[config.mk]
export PLATFORM = ihp-sg13g2
export DESIGN_NAME = isi_capture_flat
export DESIGN_NICKNAME = d
export VERILOG_FILES = /design/src/rtl/isi_pkg.sv /design/src/rtl/isi_capture_if.sv /design/src/rtl/isi_fifo.sv /design/src/rtl/isi_capture.sv /design/src/flat_wrapper.sv
export SDC_FILE = /design/constraint.sdc
export NUM_CORES = 1
export LEC_CHECK = 0
export BUFFER_PORTS_ARGS = -buffer_cell sg13g2_buf_4
export CORE_ASPECT_RATIO = 0.7
export CORE_MARGIN = 20
export CORE_UTILIZATION = 50
export CTS_CLUSTER_SIZE = 5
export DETAILED_ROUTE_END_ITERATION = 6
export PLACE_DENSITY_LB_ADDON = 0.08
export REMOVE_ABC_BUFFERS = 1
export SYNTH_ARGS = -nofsm -noshare
export SYNTH_HDL_FRONTEND = slang
export SYNTH_SLANG_ARGS = --single-unit
[constraint.sdc]
create_clock -name clk -period 1.5 [get_ports clk]
set_input_delay 0.15 -clock clk [delete_from_list [all_inputs] [get_ports clk]]
set_output_delay 0.15 -clock clk [all_outputs]
set_load 0.005 [all_outputs]
[src/rtl/isi_pkg.sv]
// Shared types and constants for the inter-spike-interval capture block.
package isi_pkg;

    typedef enum logic [1:0] {
        IDLE  = 2'd0,
        ARMED = 2'd1,
        CLRS  = 2'd2
    } state_t;

    localparam int ISI_W_DEF = 8;
    localparam int DROP_W    = 8;

endpackage

[src/rtl/isi_capture_if.sv]
// Captured-interval output stream: show-ahead head entry with valid/ready.
interface isi_capture_if #(
    parameter int BIT_ISI = 8
) ();
    logic [BIT_ISI-1:0] out_isi;
    logic               out_of;
    logic               out_valid;
    logic               out_ready;

    modport master (output out_isi, out_of, out_valid, input out_ready);
    modport slave  (input out_isi, out_of, out_valid, output out_ready);
endinterface

[src/rtl/isi_fifo.sv]
// Show-ahead capture buffer; a push into a full buffer succeeds only alongside a pop.
module isi_fifo #(
    parameter int WIDTH = 9,
    parameter int DEPTH = 4
) (
    input  logic             clk,
    input  logic             clr,
    input  logic             push,
    input  logic [WIDTH-1:0] din,
    input  logic             pop,
    output logic [WIDTH-1:0] dout,
    output logic             full,
    output logic             empty
);
    localparam int AW = $clog2(DEPTH);
    localparam int CW = AW + 1;

    logic [WIDTH-1:0] mem [DEPTH];
    logic [AW-1:0]    wptr, rptr;
    logic [CW-1:0]    count;
    logic             push_ok, pop_ok;

    assign full    = (count == CW'(DEPTH));
    assign empty   = (count == '0);
    assign pop_ok  = pop & ~empty;
    assign push_ok = push & (~full | pop_ok);
    assign dout    = empty ? '0 : mem[rptr];

    always_ff @(posedge clk) begin
        if (clr) begin
            wptr  <= '0;
            rptr  <= '0;
            count <= '0;
        end else begin
            if (push_ok) wptr <= wptr + 1'b1;
            if (pop_ok)  rptr <= rptr + 1'b1;
            case ({push_ok, pop_ok})
                2'b10:   count <= count + 1'b1;
                2'b01:   count <= count - 1'b1;
                default: count <= count;
            endcase
        end
    end

    always_ff @(posedge clk) begin
        if (push_ok) mem[wptr] <= din;
    end

endmodule

[src/rtl/isi_capture.sv]
// Captures the interval counter value on each spike rising edge, then clears
// the counter for the next interval; results queue in a small buffer.
module isi_capture
    import isi_pkg::*;
#(
    parameter int BIT_ISI    = ISI_W_DEF,
    parameter int FIFO_DEPTH = 4
) (
    input  logic               clk,
    input  logic               clr,
    input  logic               en,
    input  logic               spike,
    input  logic               tick,
    input  logic [BIT_ISI-1:0] isi_q,
    input  logic               isi_of,
    output logic               isi_ce,
    output logic               isi_clr,
    output logic [DROP_W-1:0]  drop_cnt,
    isi_capture_if.master      out
);
    state_t         state, state_nxt;
    logic           spike_d;
    logic           spk_edge;
    logic           capture;
    logic           full, empty;
    logic [BIT_ISI:0] head;

    assign spk_edge = spike & ~spike_d;
    assign capture  = en & (state == ARMED) & spk_edge;
    // Counting is frozen in the edge cycle so the captured value is stable.
    assign isi_ce   = (state == ARMED) & tick & ~spk_edge;

    always_comb begin
        state_nxt = state;
        if (!en) begin
            state_nxt = IDLE;
        end else begin
            case (state)
                IDLE:    if (spk_edge) state_nxt = CLRS;
                ARMED:   if (spk_edge) state_nxt = CLRS;
                CLRS:    state_nxt = ARMED;
                default: state_nxt = IDLE;
            endcase
        end
    end

    always_ff @(posedge clk) begin
        if (clr) begin
            state    <= IDLE;
            spike_d  <= 1'b0;
            isi_clr  <= 1'b0;
            drop_cnt <= '0;
        end else begin
            state   <= state_nxt;
            spike_d <= spike;
            isi_clr <= (state_nxt == CLRS);
            if (capture && full && !out.out_ready && drop_cnt != '1)
                drop_cnt <= drop_cnt + 1'b1;
        end
    end

    isi_fifo #(
        .WIDTH (BIT_ISI + 1),
        .DEPTH (FIFO_DEPTH)
    ) u_fifo (
        .clk   (clk),
        .clr   (clr),
        .push  (capture),
        .din   ({isi_of, isi_q}),
        .pop   (out.out_ready),
        .dout  (head),
        .full  (full),
        .empty (empty)
    );

    assign out.out_valid = ~empty;
    assign out.out_of    = head[BIT_ISI];
    assign out.out_isi   = head[BIT_ISI-1:0];

endmodule

[src/flat_wrapper.sv]
// flat-port wrapper written by rule: the top's interface ports become plain ports
module isi_capture_flat import isi_pkg::*;
#(
    parameter int BIT_ISI    = ISI_W_DEF,
    parameter int FIFO_DEPTH = 4
)
  (clk, clr, en, spike, tick, isi_q, isi_of, isi_ce, isi_clr, drop_cnt, out_out_isi, out_out_of, out_out_valid, out_out_ready);
  isi_capture_if #(.BIT_ISI(BIT_ISI)) out_i ();
  input  logic clk;
  input  logic clr;
  input  logic en;
  input  logic spike;
  input  logic tick;
  input  logic [BIT_ISI-1:0] isi_q;
  input  logic isi_of;
  output logic isi_ce;
  output logic isi_clr;
  output logic [DROP_W-1:0] drop_cnt;
  output wire logic [$bits(out_i.out_isi)-1:0] out_out_isi;
  output wire logic [$bits(out_i.out_of)-1:0] out_out_of;
  output wire logic [$bits(out_i.out_valid)-1:0] out_out_valid;
  input wire logic [$bits(out_i.out_ready)-1:0] out_out_ready;
  assign out_out_isi = out_i.out_isi;
  assign out_out_of = out_i.out_of;
  assign out_out_valid = out_i.out_valid;
  assign out_i.out_ready = out_out_ready;
  isi_capture #(.BIT_ISI(BIT_ISI), .FIFO_DEPTH(FIFO_DEPTH)) u_core (.clk(clk), .clr(clr), .en(en), .spike(spike), .tick(tick), .isi_q(isi_q), .isi_of(isi_of), .isi_ce(isi_ce), .isi_clr(isi_clr), .drop_cnt(drop_cnt), .out(out_i));
endmodule
-- Word-level counts from Yosys, hierarchy flattened
Memory sizes are Yosys's and may differ from the RTL's. A register that Yosys moved wholly into a read port is not among the register bits.
Cells that the tools add are included.
- multipliers: 0
- shift operators: 0
- reduce and logical (&&, ||, !) cells: 8
- bitwise gates (word level): 12
- muxes and demuxes: 9
- eq/ne operators: 7
- $lt $le $gt $ge: 0
- div/mod/pow operators: 0
- $add $sub $neg: 5
- operators with widths (cell ; number):
    two-way mux 9 bit ; 1
    adder 8 x 1 -> 8 bit, second input constant ; 1
    two-way mux 2 bit ; 4
    != test 8 bit, second input constant ; 1
    AND 1 bit ; 7
    == test 2 bit, second input constant ; 3
    case mux 3 bit (2 select lines) ; 1
    adder 2 x 1 -> 2 bit, second input constant ; 2
    == test 2 x 1 -> 1 bit, second input constant ; 2
    inverter 1 bit ; 4
    case mux 2 bit (2 select lines) ; 1
    adder 3 x 1 -> 3 bit, second input constant ; 1
    == test 3 bit, second input constant ; 1
    logical AND 1 bit ; 3
    zero test 3 bit ; 1
    subtractor 3 x 1 -> 3 bit, second input constant ; 1
    zero test 2 bit ; 1
    two-way mux 1 bit ; 2
    nonzero test 2 bit ; 1
    OR reduction 2 bit ; 1
    zero test 1 bit ; 1
    bitwise OR 1 bit ; 1
- RAM bits: 36
- ROM bits: 0
- word-level logic and storage cells: 49
- memories kept: 1
- latch bits: 0
- register bits after elaboration: 19
- output and inout port bits: 20
- memories (memory ; depth ; width ; read ports ; clocked after Yosys merged registers in ; write ports ; line ; text):
    u_core.u_fifo.mem ; 4 ; 9 ; 1 ; 1 ; 1 ; isi_fifo.sv:18 ; logic [WIDTH-1:0] mem [DEPTH];

-- Longest topological paths before layout
Gate-level depths: netlist (run 1).
- word-level depth: 7
- gate-level depth with buffers: 6
- gate-level depth less buffers: 4

-- By module
Synthesis (run 1) repeated with hierarchy kept, for this count alone.
- cells, all modules: 218
- area, all modules: 4975.1 µm²
- by module, submodules not included (module ; cells each ; times used ; sequential area each (µm²) ; area an instance (µm²)):
    isi_fifo ; 150 ; 1 ; 2204.5 ; 3848.3
    isi_capture ; 68 ; 1 ; 538.9 ; 1126.7

-- Least setup slack after synthesis (run 1)
Ideal clock, no wire load.
- path type: flip-flop to flip-flop
- start point: register u_core.u_fifo.count[1]
- end point: memory u_core.u_fifo.mem[3][0]
- library setup time: 0.122 ns
- stages on the path, launching flop included: 7
- path buffers: 2
- data arrival time: 0.964 ns
- clock period less this slack: 1.086 ns
- setup slack: 0.414 ns
- cell sequence: dfrbpq_1 > or2_1 > or2_1 > buf_1 > and4_1 > buf_8 > mux2_1
- word-level cells in the longest chain between the ends: 7
- elaborated cells on any way between the ends: 9
- classes of those cells: eq/ne: 1; mux: 2; bitwise: 5; reduce/logical: 1
- RTL lines (element ; line ; text):
    start, declared ; isi_fifo.sv:20 ; logic [CW-1:0] count;
    start signal, assigned ; isi_fifo.sv:38 ; 2'b10: count <= count + 1'b1;
    start signal, assigned ; isi_fifo.sv:39 ; 2'b01: count <= count - 1'b1;
    start signal, assigned ; isi_fifo.sv:40 ; default: count <= count;
    zero test 3 bit ; isi_fifo.sv:24 ; assign empty = (count == '0);
    inverter 1 bit ; isi_fifo.sv:25 ; assign pop_ok = pop & ~empty;
    AND 1 bit ; isi_fifo.sv:25 ;
    bitwise OR 1 bit (*) ; isi_fifo.sv:26 ; assign push_ok = push & (~full | pop_ok);
    AND 1 bit (*) ; isi_fifo.sv:26 ;
    two-way mux 1 bit (*) ; isi_fifo.sv:46 ; if (push_ok) mem[wptr] <= din;
    two-way mux 1 bit (implied by the code) (*) ; isi_fifo.sv:46 ;
    end, declared ; isi_fifo.sv:18 ;
Mark *: on every way between the ends. The rest lies on a longest branch, timed or not.

-- Worst setup path in the final report (run 1)
- start point: register u_core.state[1]
- end point: register u_core.drop_cnt[6]
- word-level cells in the longest chain between the ends: 6
- RTL lines (element ; line ; text):
    start, declared ; isi_capture.sv:21 ; state_t state, state_nxt;
    start signal, assigned ; isi_capture.sv:54 ; state <= state_nxt;
    == test 2 x 1 -> 1 bit ; isi_capture.sv:29 ; assign capture = en & (state == ARMED) & spk_edge;
    AND 1 bit (2 in series) ; isi_capture.sv:29 ;
    logical AND 1 bit (3 in series) ; isi_capture.sv:57 ; if (capture && full && !out.out_ready && drop_cnt != '1)
    end signal, assigned ; isi_capture.sv:58 ; drop_cnt <= drop_cnt + 1'b1;
    end, declared ; isi_capture.sv:18 ; output logic [DROP_W-1:0] drop_cnt,
Every way passes these cells.
A chain may end at the register's enable or synchronous reset.

==> results of run 1 <==
-- state kept, by name, summed over array words and instances (netlist names), named ones only --
signal               count
u_core.spike_d           1
u_core.state             2
u_core.u_fifo.count      3
u_core.u_fifo.rptr       2
u_core.u_fifo.mem       36
u_core.drop_cnt          8
u_core.u_fifo.wptr       2
-- cells in the final DEF (no fill, tap or decap), types with 7 or more instances in the layout --
cell	n
dfrbpq_1	56
tiehi	56
buf_4	44
mux2_1	39
nor2_1	15
inv_1	11
and2_1	10
buf_1	10
mux4_1	9
a21oi_1	7
nor3_1	7
nand4_1	7
-- synth_stat cells (4+ instances only) --
master and instances:
buf_4 4, dfrbpq_1 56, buf_1 6, inv_1 11, or3_1 4, nor2b_1 6
a21oi_1 7, nor3_1 7, o21ai_1 6, nor2_1 15, mux4_1 9, and2_1 10
mux2_1 39, nand3_1 6, nand2_1 6, nand4_1 7
-- path summary, 6_finish.rpt --
kind | start | endpoint | slack [ns]
max | u_core.state[1] | u_core.drop_cnt[6] | 0.20
min | clr | u_core.spike_d | 0.06
max reg2reg | u_core.state[1] | u_core.drop_cnt[6] | 0.20
min reg2reg | u_core.state[1] | u_core.state[1] | 0.30
-- cell type report --
type / instances / area (µm²)
fill: 457 / 3495
sequential: 56 / 2743
multi-input combinational: 148 / 2054
timing repair buffer: 47 / 598.8
tie: 56 / 406.4
clock buffer: 9 / 130.6
inverter: 11 / 59.88
-- layer usage --
metal | up-vias | global-route usage
Metal3 | 18 | 0.09650
Metal5 | - | 0
Metal1 | 1015 | -
Metal4 | 0 | 0
Metal2 | 786 | 0.1228
-- worst max-delay path, cell delays in order, from the launching register on --
cell and delay, ns:
dfrbpq_1 0.21, nand3b_1 0.15, buf_1 0.17, nor4_2 0.30, nand4_1 0.17, a221oi_1 0.17
-- power by group --
part	switching, mW	internal, mW
Clock	0.296	0.221
Combinational	0.0469	0.0545
Sequential	0.00881	2.05
-- cell families after synthesis --
| family | after synthesis | synth area share |
|---|---|---|
| and+or+nand+nor | 79 | 0.1543 |
| buffers and inverters | 24 | 0.04335 |
| xor gates and xnor gates | 2 | 0.005780 |
| muxes | 48 | 0.2092 |
| DFF | 56 | 0.5462 |
| other | 1 | 0.001445 |
| AOI/OAI and AO/OA | 19 | 0.03974 |
==> summary.md, run 1 <==
| Metric | Value |
|---|---|
| Status | `completed` |
| Post-CTS Resized | `0` |
| TritonCTS Buffers | `9` |
| Worst Path Required | `1.59 ns` |
| I/O Buffers | `34` |
| Arrival time worst endpoint | `1.39 ns` |
| Die width | `159.8 µm` |
| Reg2reg path depth | `5` |
| Setup TNS Final | `0 ns` |
| DR vias | `1819` |
| Fin area | `0.005993 mm²` |
| Critical Path End Type | `register` |
| Antenna-violating nets left | `0` |
| Final Hold Vio Count | `0` |
| Total Power | `2.674 mW` |
| Setup WS post-layout | `0.1970 ns` |
| Metal4 wire len | `50 µm` |
| Fin crit share | `0.8687` |
| First-pass GRT wire length | `12.27 mm` |
| Leak Pwr | `252.6 nW` |
| Cell Area, Placed | `0.005862 mm²` |
| Layout Skew | `0.004115 ns` |
| Leading post-synthesis cells by cell area | `dfrbpq_1, mux2_1, mux4_1` |
| Vias per cell | `5.563` |
| CTS Sinks | `56` |
| H-tree Lvls | `3` |
| Final cell count without fillers | `327` |
| Routed WL | `7.502 mm` |
| Critical path type | `register to register` |
| Register bit total from synthesis | `56` |
| Cell row count | `21` |
| Worst skew pair latency | `0.23 ns` |
| Clock-pin slew on the worst setup and hold paths | `0.05 ns` |
| DRC | `0` |
| Finished Core Util | `0.6317` |
| Mapped Cells | `229` |
| Root buf cell | `buf_4` |
| Synthesized cell area | `0.005022 mm²` |
| Hold Buf Count CTS | `0` |
| Post-synth top area share | `0.5462` |
| Wire length per cell | `22.94 µm` |
| Initial Util | `0.5294` |
| Worst slack, placed | `0.2019 ns` |
| PD cells | `446.2 mW/mm²` |
| Initial antenna violation count | `0` |
| Post-synth top area cell | `dfrbpq_1` |
| Initial DRC count | `91` |
| Distinct cells, synth | `32` |
| HP Class | `primary input to register` |
| DRT Metal2 WL | `3.855 mm` |
| Share of layout cells above drive strength 1 | `0.1498` |
| YS warnings | `1` |
| Vias in the first global route | `1982` |
| Post-detail-place hpwl | `5.849 mm` |
| CTS max path bufs | `2` |
| Max_cap viols | `0` |
| Core Area | `0.009488 mm²` |
| GRT Total Usage | `0.05410` |
| Grt ovf | `0` |
| Mean Syn Cell Area | `21.93 µm²` |
| Worst vdd ir | `4066 µV` |
| CTS tree | `built` |
| Final Slew Violations | `0` |
| Die area | `0.01979 mm²` |
| Ys flop type | `dfrbpq_1` |
| Worst Max-Slew Pin Slew | `0.3148 ns` |
| Worst hold stages | `2` |
| Die height | `123.9 µm` |
| Relative slew slack | `0.8745` |
| Count of inserted tapcells | `0` |
| Final Setup Violations | `0` |
| Pin count of the biggest net entering global routing | `9` |
| Nets | `344` |
| # IOs | `35` |
| Sequential area share after synthesis | `0.5462` |
| Metal3 wire length | `3.597 mm` |
| Post-CTS Setup Bufs | `0` |
| Placed insts | `318` |
| Number of diodes | `0` |
| Top layer in use | `Metal4` |
| Layout area overhead | `19.33%` |
| CP Max Fanout | `8` |
| RSZ-0062 raised after global routing | `no` |
| Pins over their fanout limit | `0` |
| Crit path launch type | `register` |
| GP Congestion | `0.4778` |
| Drt pass-1 iters | `4` |
| Tmin final | `1.303 ns` |
| Hold Slack | `0.05544 ns` |
| Fmax | `767.4 MHz` |
No activity file was read; power rests on OpenSTA's default activity.
==> inputs of run 2 (changes only) <==
Settings changed: CORE_ASPECT_RATIO 0.7 to default, REMOVE_ABC_BUFFERS 1 to default.
==> summary.md, run 2 (synthesis gave the netlist of run 1 again) <==
| Metric | Value |
|---|---|
| Post-CTS Setup Bufs | `0 (unchanged)` |
| Most frequent cells in the layout | `dfrbpq_1, tiehi, buf_4, mux2_1, nor2_1` |
| TritonCTS Buffers | `9 (unchanged)` |
| H-tree Lvls | `3 (unchanged)` |
| DR vias | `1802 (-0.93%)` |
| First-pass GRT wire length | `12.05 mm (-1.8%)` |
| Sequential Power Share | `0.768 (about the same)` |
| Die height | `140.2 µm (+13%)` |
| Worst hold stages | `2 (unchanged)` |
| Hold Buf Count CTS | `0 (unchanged)` |
| Clock-pin slew on the worst setup and hold paths | `0.05 ns (about the same)` |
| Clock power frac | `0.194 (about the same)` |
| Nets | `344 (unchanged)` |
| WHS Endpoint | `u_core.spike_d` |
| Grt ovf | `0 (unchanged)` |
| Combinational fraction of design power | `0.038 (about the same)` |
| Cell row count | `25 (+19%)` |
| Pins over their fanout limit | `0 (unchanged)` |
| PD cells | `445.6 mW/mm² (-0.13%)` |
| Post-detail-place hpwl | `5.955 mm (+1.8%)` |
| CTS Sinks | `56 (unchanged)` |
| Count of inserted tapcells | `0 (unchanged)` |
| Layout area overhead | `19.51%` |
| Antenna-violating nets left | `0 (unchanged)` |
| Worst Path Required | `1.61 ns (+0.02 ns)` |
| R2R Path End | `u_core.u_fifo.mem[0][2]` |
| Share of layout cells above drive strength 1 | `0.1498 (unchanged)` |
| Reg2reg path depth | `5 (unchanged)` |
| Final Slew Violations | `0 (unchanged)` |
| Tmin final | `1.290 ns (-0.01286 ns)` |
| Final Hold Vio Count | `0 (unchanged)` |
| Biggest register | `u_core.u_fifo.mem` |
| CP Max Fanout | `8 (unchanged)` |
| Hold Slack | `0.04945 ns (-0.005992 ns)` |
| Initial DRC count | `75 (-18%)` |
| Fillers | `463 (+1.3%)` |
| Post-CTS Resized | `0 (unchanged)` |
| Critical Path End Type | `register` |
| RSZ-0062 raised after global routing | `no` |
| Critical path's largest stage delay | `0.22 ns (-0.08 ns)` |
| HP Class | `primary input to register` |
| Worst skew pair latency | `0.23 ns (about the same)` |
| Fmax | `775.1 MHz (+1.0%)` |
| Min-delay src | `clr` |
| CTS tree | `built` |
| Core Area | `0.009435 mm² (-0.55%)` |
| Layout Skew | `0.007219 ns (+0.003104 ns)` |
| Critical Path, Cell by Cell | `nand3b_1 -> nor2_2 -> nand4_1 -> buf_1 -> mux2_1` |
| Critical path type | `register to register` |
| Vias in the first global route | `1943 (-2.0%)` |
| Max_cap viols | `0 (unchanged)` |
| Switching Power | `0.3524 mW (+0.15%)` |
| Max FFs per register | `36 (unchanged)` |
| Worst Max-Slew Pin Slew | `0.3159 ns (+0.001155 ns)` |
| CP max-delay cell | `dfrbpq_1` |
| Number of diodes | `0 (unchanged)` |
| Wire length per cell | `23.05 µm (+0.45%)` |
| Worst r2r src | `u_core.state[1]` |
| # IOs | `35 (unchanged)` |
| Die area | `0.01966 mm² (-0.65%)` |
| Final Setup Violations | `0 (unchanged)` |
| Largest regs | `u_core.u_fifo.mem (36), u_core.drop_cnt (8), u_core.u_fifo.count (3)` |
| Leak Pwr | `246.3 nW (-2.5%)` |
| Crit path launch type | `register` |
| Initial antenna violation count | `0 (unchanged)` |
| Die width | `140.2 µm (-12%)` |
| I/O Buffers | `34 (unchanged)` |
| Root buf cell | `buf_4` |
| CTS max path bufs | `2 (unchanged)` |
| Setup TNS Final | `0 ns (unchanged)` |
| Vias per cell | `5.511 (-0.93%)` |
| DRC | `0 (unchanged)` |
| Worst vdd ir | `3465 µV (-15%)` |
| Drt pass-1 iters | `4 (unchanged)` |
| Pin count of the biggest net entering global routing | `9 (unchanged)` |
| Status | `completed` |
| GRT Total Usage | `0.05507 (+0.0009737)` |
| GP Congestion | `0.4956 (+3.7%)` |
| Initial Util | `0.5323 (+0.002952)` |
| Arrival time worst endpoint | `1.40 ns (about the same)` |
| Power Internal | `2.322 mW (about the same)` |
| Switch share | `0.1318 (+0.0001719)` |
| Routed WL | `7.536 mm (+0.45%)` |
| Relative slew slack | `0.8740 (about the same)` |
| Fin crit share | `0.8601 (-0.008573)` |
| Reg-to-reg slack, setup | `0.21 ns (about the same)` |
==> run 2: cell type report <==
class                      count  area (µm²)  area share
inverter                      11       59.88    0.009976
sequential                    56        2743      0.4571
multi-input combinational    148        2054      0.3422
clock buffer                   9       130.6     0.02177
timing repair buffer          47       607.8      0.1013
tie                           56       406.4     0.06771
==> run 2: how the worst max path moves through the flow <==
| stage | startpoint | endpoint | slack (ns) | depth (start not counted) |
|---|---|---|---|---|
| 2_1_floorplan | u_core.u_fifo.count[1] | u_core.u_fifo.mem[3][0] | 0.41 | 6 |
| 3_3_place_gp | en | u_core.u_fifo.mem[0][7] | 0.25 | 6 |
| 3_5_place_dp | u_core.state[1] | u_core.u_fifo.mem[0][2] | 0.21 | 5 |
| 4_1_cts | u_core.state[1] | u_core.u_fifo.mem[0][2] | 0.18 | 5 |
| 5_1_grt | u_core.state[1] | u_core.u_fifo.mem[0][7] | 0.07 | 5 |
| 6_report | u_core.state[1] | u_core.u_fifo.mem[0][2] | 0.21 | 5 |
==> run 2: power by group through the flow <==
stage	logic [mW]	registers, mW	clock network (mW)
finish	0.102	2.05	0.518
CTS	0.0998	2.05	0.538
detailed placement	0.0992	2.08	0
global route	0.113	2.05	0.583
global placement	0.0990	2.08	0
floorplan	0.0663	2.08	0
==> run 2: stage by stage <==
stage                       util  instance area (µm²)  setup WS (ns)  cells  power (mW)
after floorplan                -                 5421         0.4145    284       2.147
after global placement    0.6223                 5871         0.2516    318       2.183
after detailed placement  0.6223                 5871         0.2097    318       2.184
after CTS                 0.6362                 6002         0.1779    327       2.691
after global routing      0.6362                 6002        0.06834    327       2.748
final                     0.6362                 6002         0.2098    327       2.675
==> run 2: layer usage <==
metal	wire length, µm	vias to the layer above	GRT usage
Metal4	31	0	0
Metal1	-	1016	-
Metal5	0	-	0
Metal2	3983	774	0.1318
Metal3	3521	12	0.09305
==> run 2: worst max-delay path, delay by kind of cell, from the launching register on <==
family / cells / cell delay [ns]
multiplexers: 1 / 0.17
AND/OR/NAND/NOR: 3 / 0.59
flip-flops: 1 / 0.22
buffers and inverters: 1 / 0.20
==> inputs of run 3 (changes only) <==
Settings changed: SETUP_SLACK_MARGIN from default to 0.5.
==> summary.md, run 3 (synthesis gave the netlist of run 1 again) <==
| Metric | Value |
|---|---|
| Status | `completed` |
| Critical Path End Type | `register` |
| Tmin final | `1.125 ns (-0.1648 ns)` |
| Root buf cell | `buf_4` |
| Grt ovf | `0 (unchanged)` |
| Arrival time worst endpoint | `1.22 ns (-0.18 ns)` |
| # IOs | `35 (unchanged)` |
| First-pass GRT wire length | `12.89 mm (+6.9%)` |
| Cell row count | `25 (unchanged)` |
| Worst skew pair latency | `0.23 ns (about the same)` |
| Hold Slack | `0.05297 ns (+0.003521 ns)` |
| DRT Metal2 WL | `4.517 mm (+13%)` |
| DR vias | `1986 (+10%)` |
| Metal4 GRT Util | `0 (unchanged)` |
| Most common cell after layout, fill and taps aside | `tiehi` |
| Clock-pin slew on the worst setup and hold paths | `0.05 ns (about the same)` |
| GRT Total Usage | `0.05863 (+0.003555)` |
| Vias per cell | `5.426 (-1.5%)` |
| CTS max path bufs | `2 (unchanged)` |
| Switch share | `0.1366 (+0.004841)` |
| Max FFs per register | `36 (unchanged)` |
| Vias in the first global route | `2087 (+7.4%)` |
| Antenna-violating nets left | `0 (unchanged)` |
| GP Congestion | `0.4900 (-1.1%)` |
| Count of inserted tapcells | `0 (unchanged)` |
| Metal3 wire length | `3.735 mm (+6.1%)` |
| Core Area | `0.009435 mm² (unchanged)` |
| Critical path's largest stage delay | `0.19 ns (-0.03 ns)` |
| Sequential Power Share | `0.744 (-0.024)` |
| Pins over their fanout limit | `0 (unchanged)` |
| Final Slew Violations | `0 (unchanged)` |
| I/O Buffers | `34 (unchanged)` |
| Metal4 wire len | `182 µm (+490%)` |
| GRT busiest layer | `Metal2` |
| Worst Max-Slew Pin Slew | `0.2544 ns (-0.06156 ns)` |
| GRT Metal3 Usage | `0.09503 (+0.001980)` |
| Switching Power | `0.3769 mW (+7.0%)` |
| Most frequent cells in the layout | `tiehi, dfrbpq_1, buf_4, mux2_1, buf_1` |
| Worst Path Required | `1.59 ns (-0.02 ns)` |
| DRC | `0 (unchanged)` |
| Area used by multi-input combinational logic | `0.002096 mm² (+2.0%)` |
| Number of diodes | `0 (unchanged)` |
| PD cells | `421.5 mW/mm² (-5.4%)` |
| Die width | `140.2 µm (unchanged)` |
| RSZ-0062 raised after global routing | `yes` |
| Final Hold Vio Count | `0 (unchanged)` |
| Setup TNS Final | `0 ns (unchanged)` |
| Worst vdd ir | `5657 µV (+63%)` |
| Initial antenna violation count | `0 (unchanged)` |
| Fmax | `888.6 MHz (+15%)` |
| Relative slew slack | `0.8985 (+0.02455)` |
| Finished Core Util | `0.6938 (+0.05769)` |
| Layout area overhead | `30.35%` |
| CP Buf/Inv Count | `3 (+2)` |
| Fin crit share | `0.7502 (-0.1099)` |
| Die height | `140.2 µm (unchanged)` |
| Die area | `0.01966 mm² (unchanged)` |
| Combinational fraction of design power | `0.041 (+0.003)` |
| Routed WL | `8.435 mm (+12%)` |
| Initial DRC count | `60 (-20%)` |
| Clock power frac | `0.215 (+0.021)` |
| Leak Pwr | `221.5 nW (-10%)` |
| CP Max Fanout | `5 (-3)` |
| Largest regs | `u_core.u_fifo.mem (36), u_core.drop_cnt (8), u_core.u_fifo.count (3)` |
| Critical Path, Cell by Cell | `nand3b_1 -> buf_4 -> buf_1 -> nor4_2 -> buf_2 -> nand4_1 -> a221oi_1` |
| HP Class | `primary input to register` |
| Final Setup Violations | `0 (unchanged)` |
| TritonCTS Buffers | `9 (unchanged)` |
| Crit path launch type | `register` |
| Max_cap viols | `0 (unchanged)` |
| FF+latch area | `0.002756 mm² (+0.46%)` |
| Metal2 Use GR | `0.1456 (+0.01385)` |
| Post-detail-place hpwl | `5.853 mm (-1.7%)` |
| Share of layout cells above drive strength 1 | `0.2240 (+0.07420)` |
| H-tree Lvls | `3 (unchanged)` |
| Drt pass-1 iters | `4 (unchanged)` |
| Initial Util | `0.5323 (unchanged)` |
| Wire length per cell | `23.05 µm (about the same)` |
| Pin count of the biggest net entering global routing | `9 (unchanged)` |
| Nets | `376 (+9.3%)` |
| CP max-delay cell | `dfrbpq_2` |
| Power Internal | `2.382 mW (+2.6%)` |
| Biggest register | `u_core.u_fifo.mem` |
| Layout Skew | `0.003819 ns (-0.003400 ns)` |
| CTS Sinks | `56 (unchanged)` |
| Critical path type | `register to register` |
| CTS tree | `built` |
| Top delay family on crit path | `buffers and inverters` |
| Fillers | `439 (-5.2%)` |
[run 3: changes by cell type in the layout (fill, tap and decap cells not counted), sizes merged]
cell  previous run  this run
buf             56        95
[run 3: cell type report]
class / count / area share
clock buffer: 16 / 0.02772
inverter: 11 / 0.009146
multi-input combinational: 148 / 0.3201
sequential: 56 / 0.4210
tie: 56 / 0.06208
timing repair buffer: 79 / 0.1599
[run 3: worst paths after layout]
check | start | endpoint | slack, ns | cells after the start
worst max-delay path | u_core.state[1] | u_core.drop_cnt[6] | 0.37 | 7
worst min-delay path | clr | u_core.spike_d | 0.05 | 2
worst max register to register | u_core.state[1] | u_core.drop_cnt[6] | 0.37 | 7
worst min register to register | u_core.u_fifo.mem[2][8] | u_core.u_fifo.mem[2][8] | 0.32 | 1
[run 3: per-layer routing]
layer | vias to the layer above | part of all wire
Metal5 | - | 0
Metal1 | 1085 | -
Metal4 | 0 | 0.022
Metal2 | 875 | 0.54
Metal3 | 26 | 0.44
[run 3: metrics by stage]
step	area, µm²	worst slack (ns)	instances	power (mW)
finish	6546	0.3746	366	2.759
global route	6546	0.2930	366	2.834
CTS	6356	0.3410	353	2.769
detailed placement	5866	0.1808	319	2.184
global placement	5866	0.2254	319	2.182
floorplan	5429	0.4563	284	2.148
[run 3: worst register-to-register path: stages (launching register included)]
cell and delay (ns):
dfrbpq_2 0.19, nand3b_1 0.10, buf_4 0.10, buf_1 0.08, nor4_2 0.08, buf_2 0.14, nand4_1 0.13, a221oi_1 0.16
[run 3: repair_timing]
item                       in CTS  in global routing
hold endpoints to repair        0                  0
setup endpoints to repair      58                 61
hold buffers                    0                  0
gates resized for setup        30                 15
setup buffers                  18                 13
pin swaps                      10                 10
[run 3: power groups by stage]
stage,combinational [mW],sequential [mW],clock [mW]
4_1_cts,0.106,2.05,0.611
2_1_floorplan,0.0663,2.08,0
6_report,0.113,2.05,0.592
3_3_place_gp,0.0978,2.08,0
5_1_grt,0.125,2.05,0.658
3_5_place_dp,0.0990,2.08,0
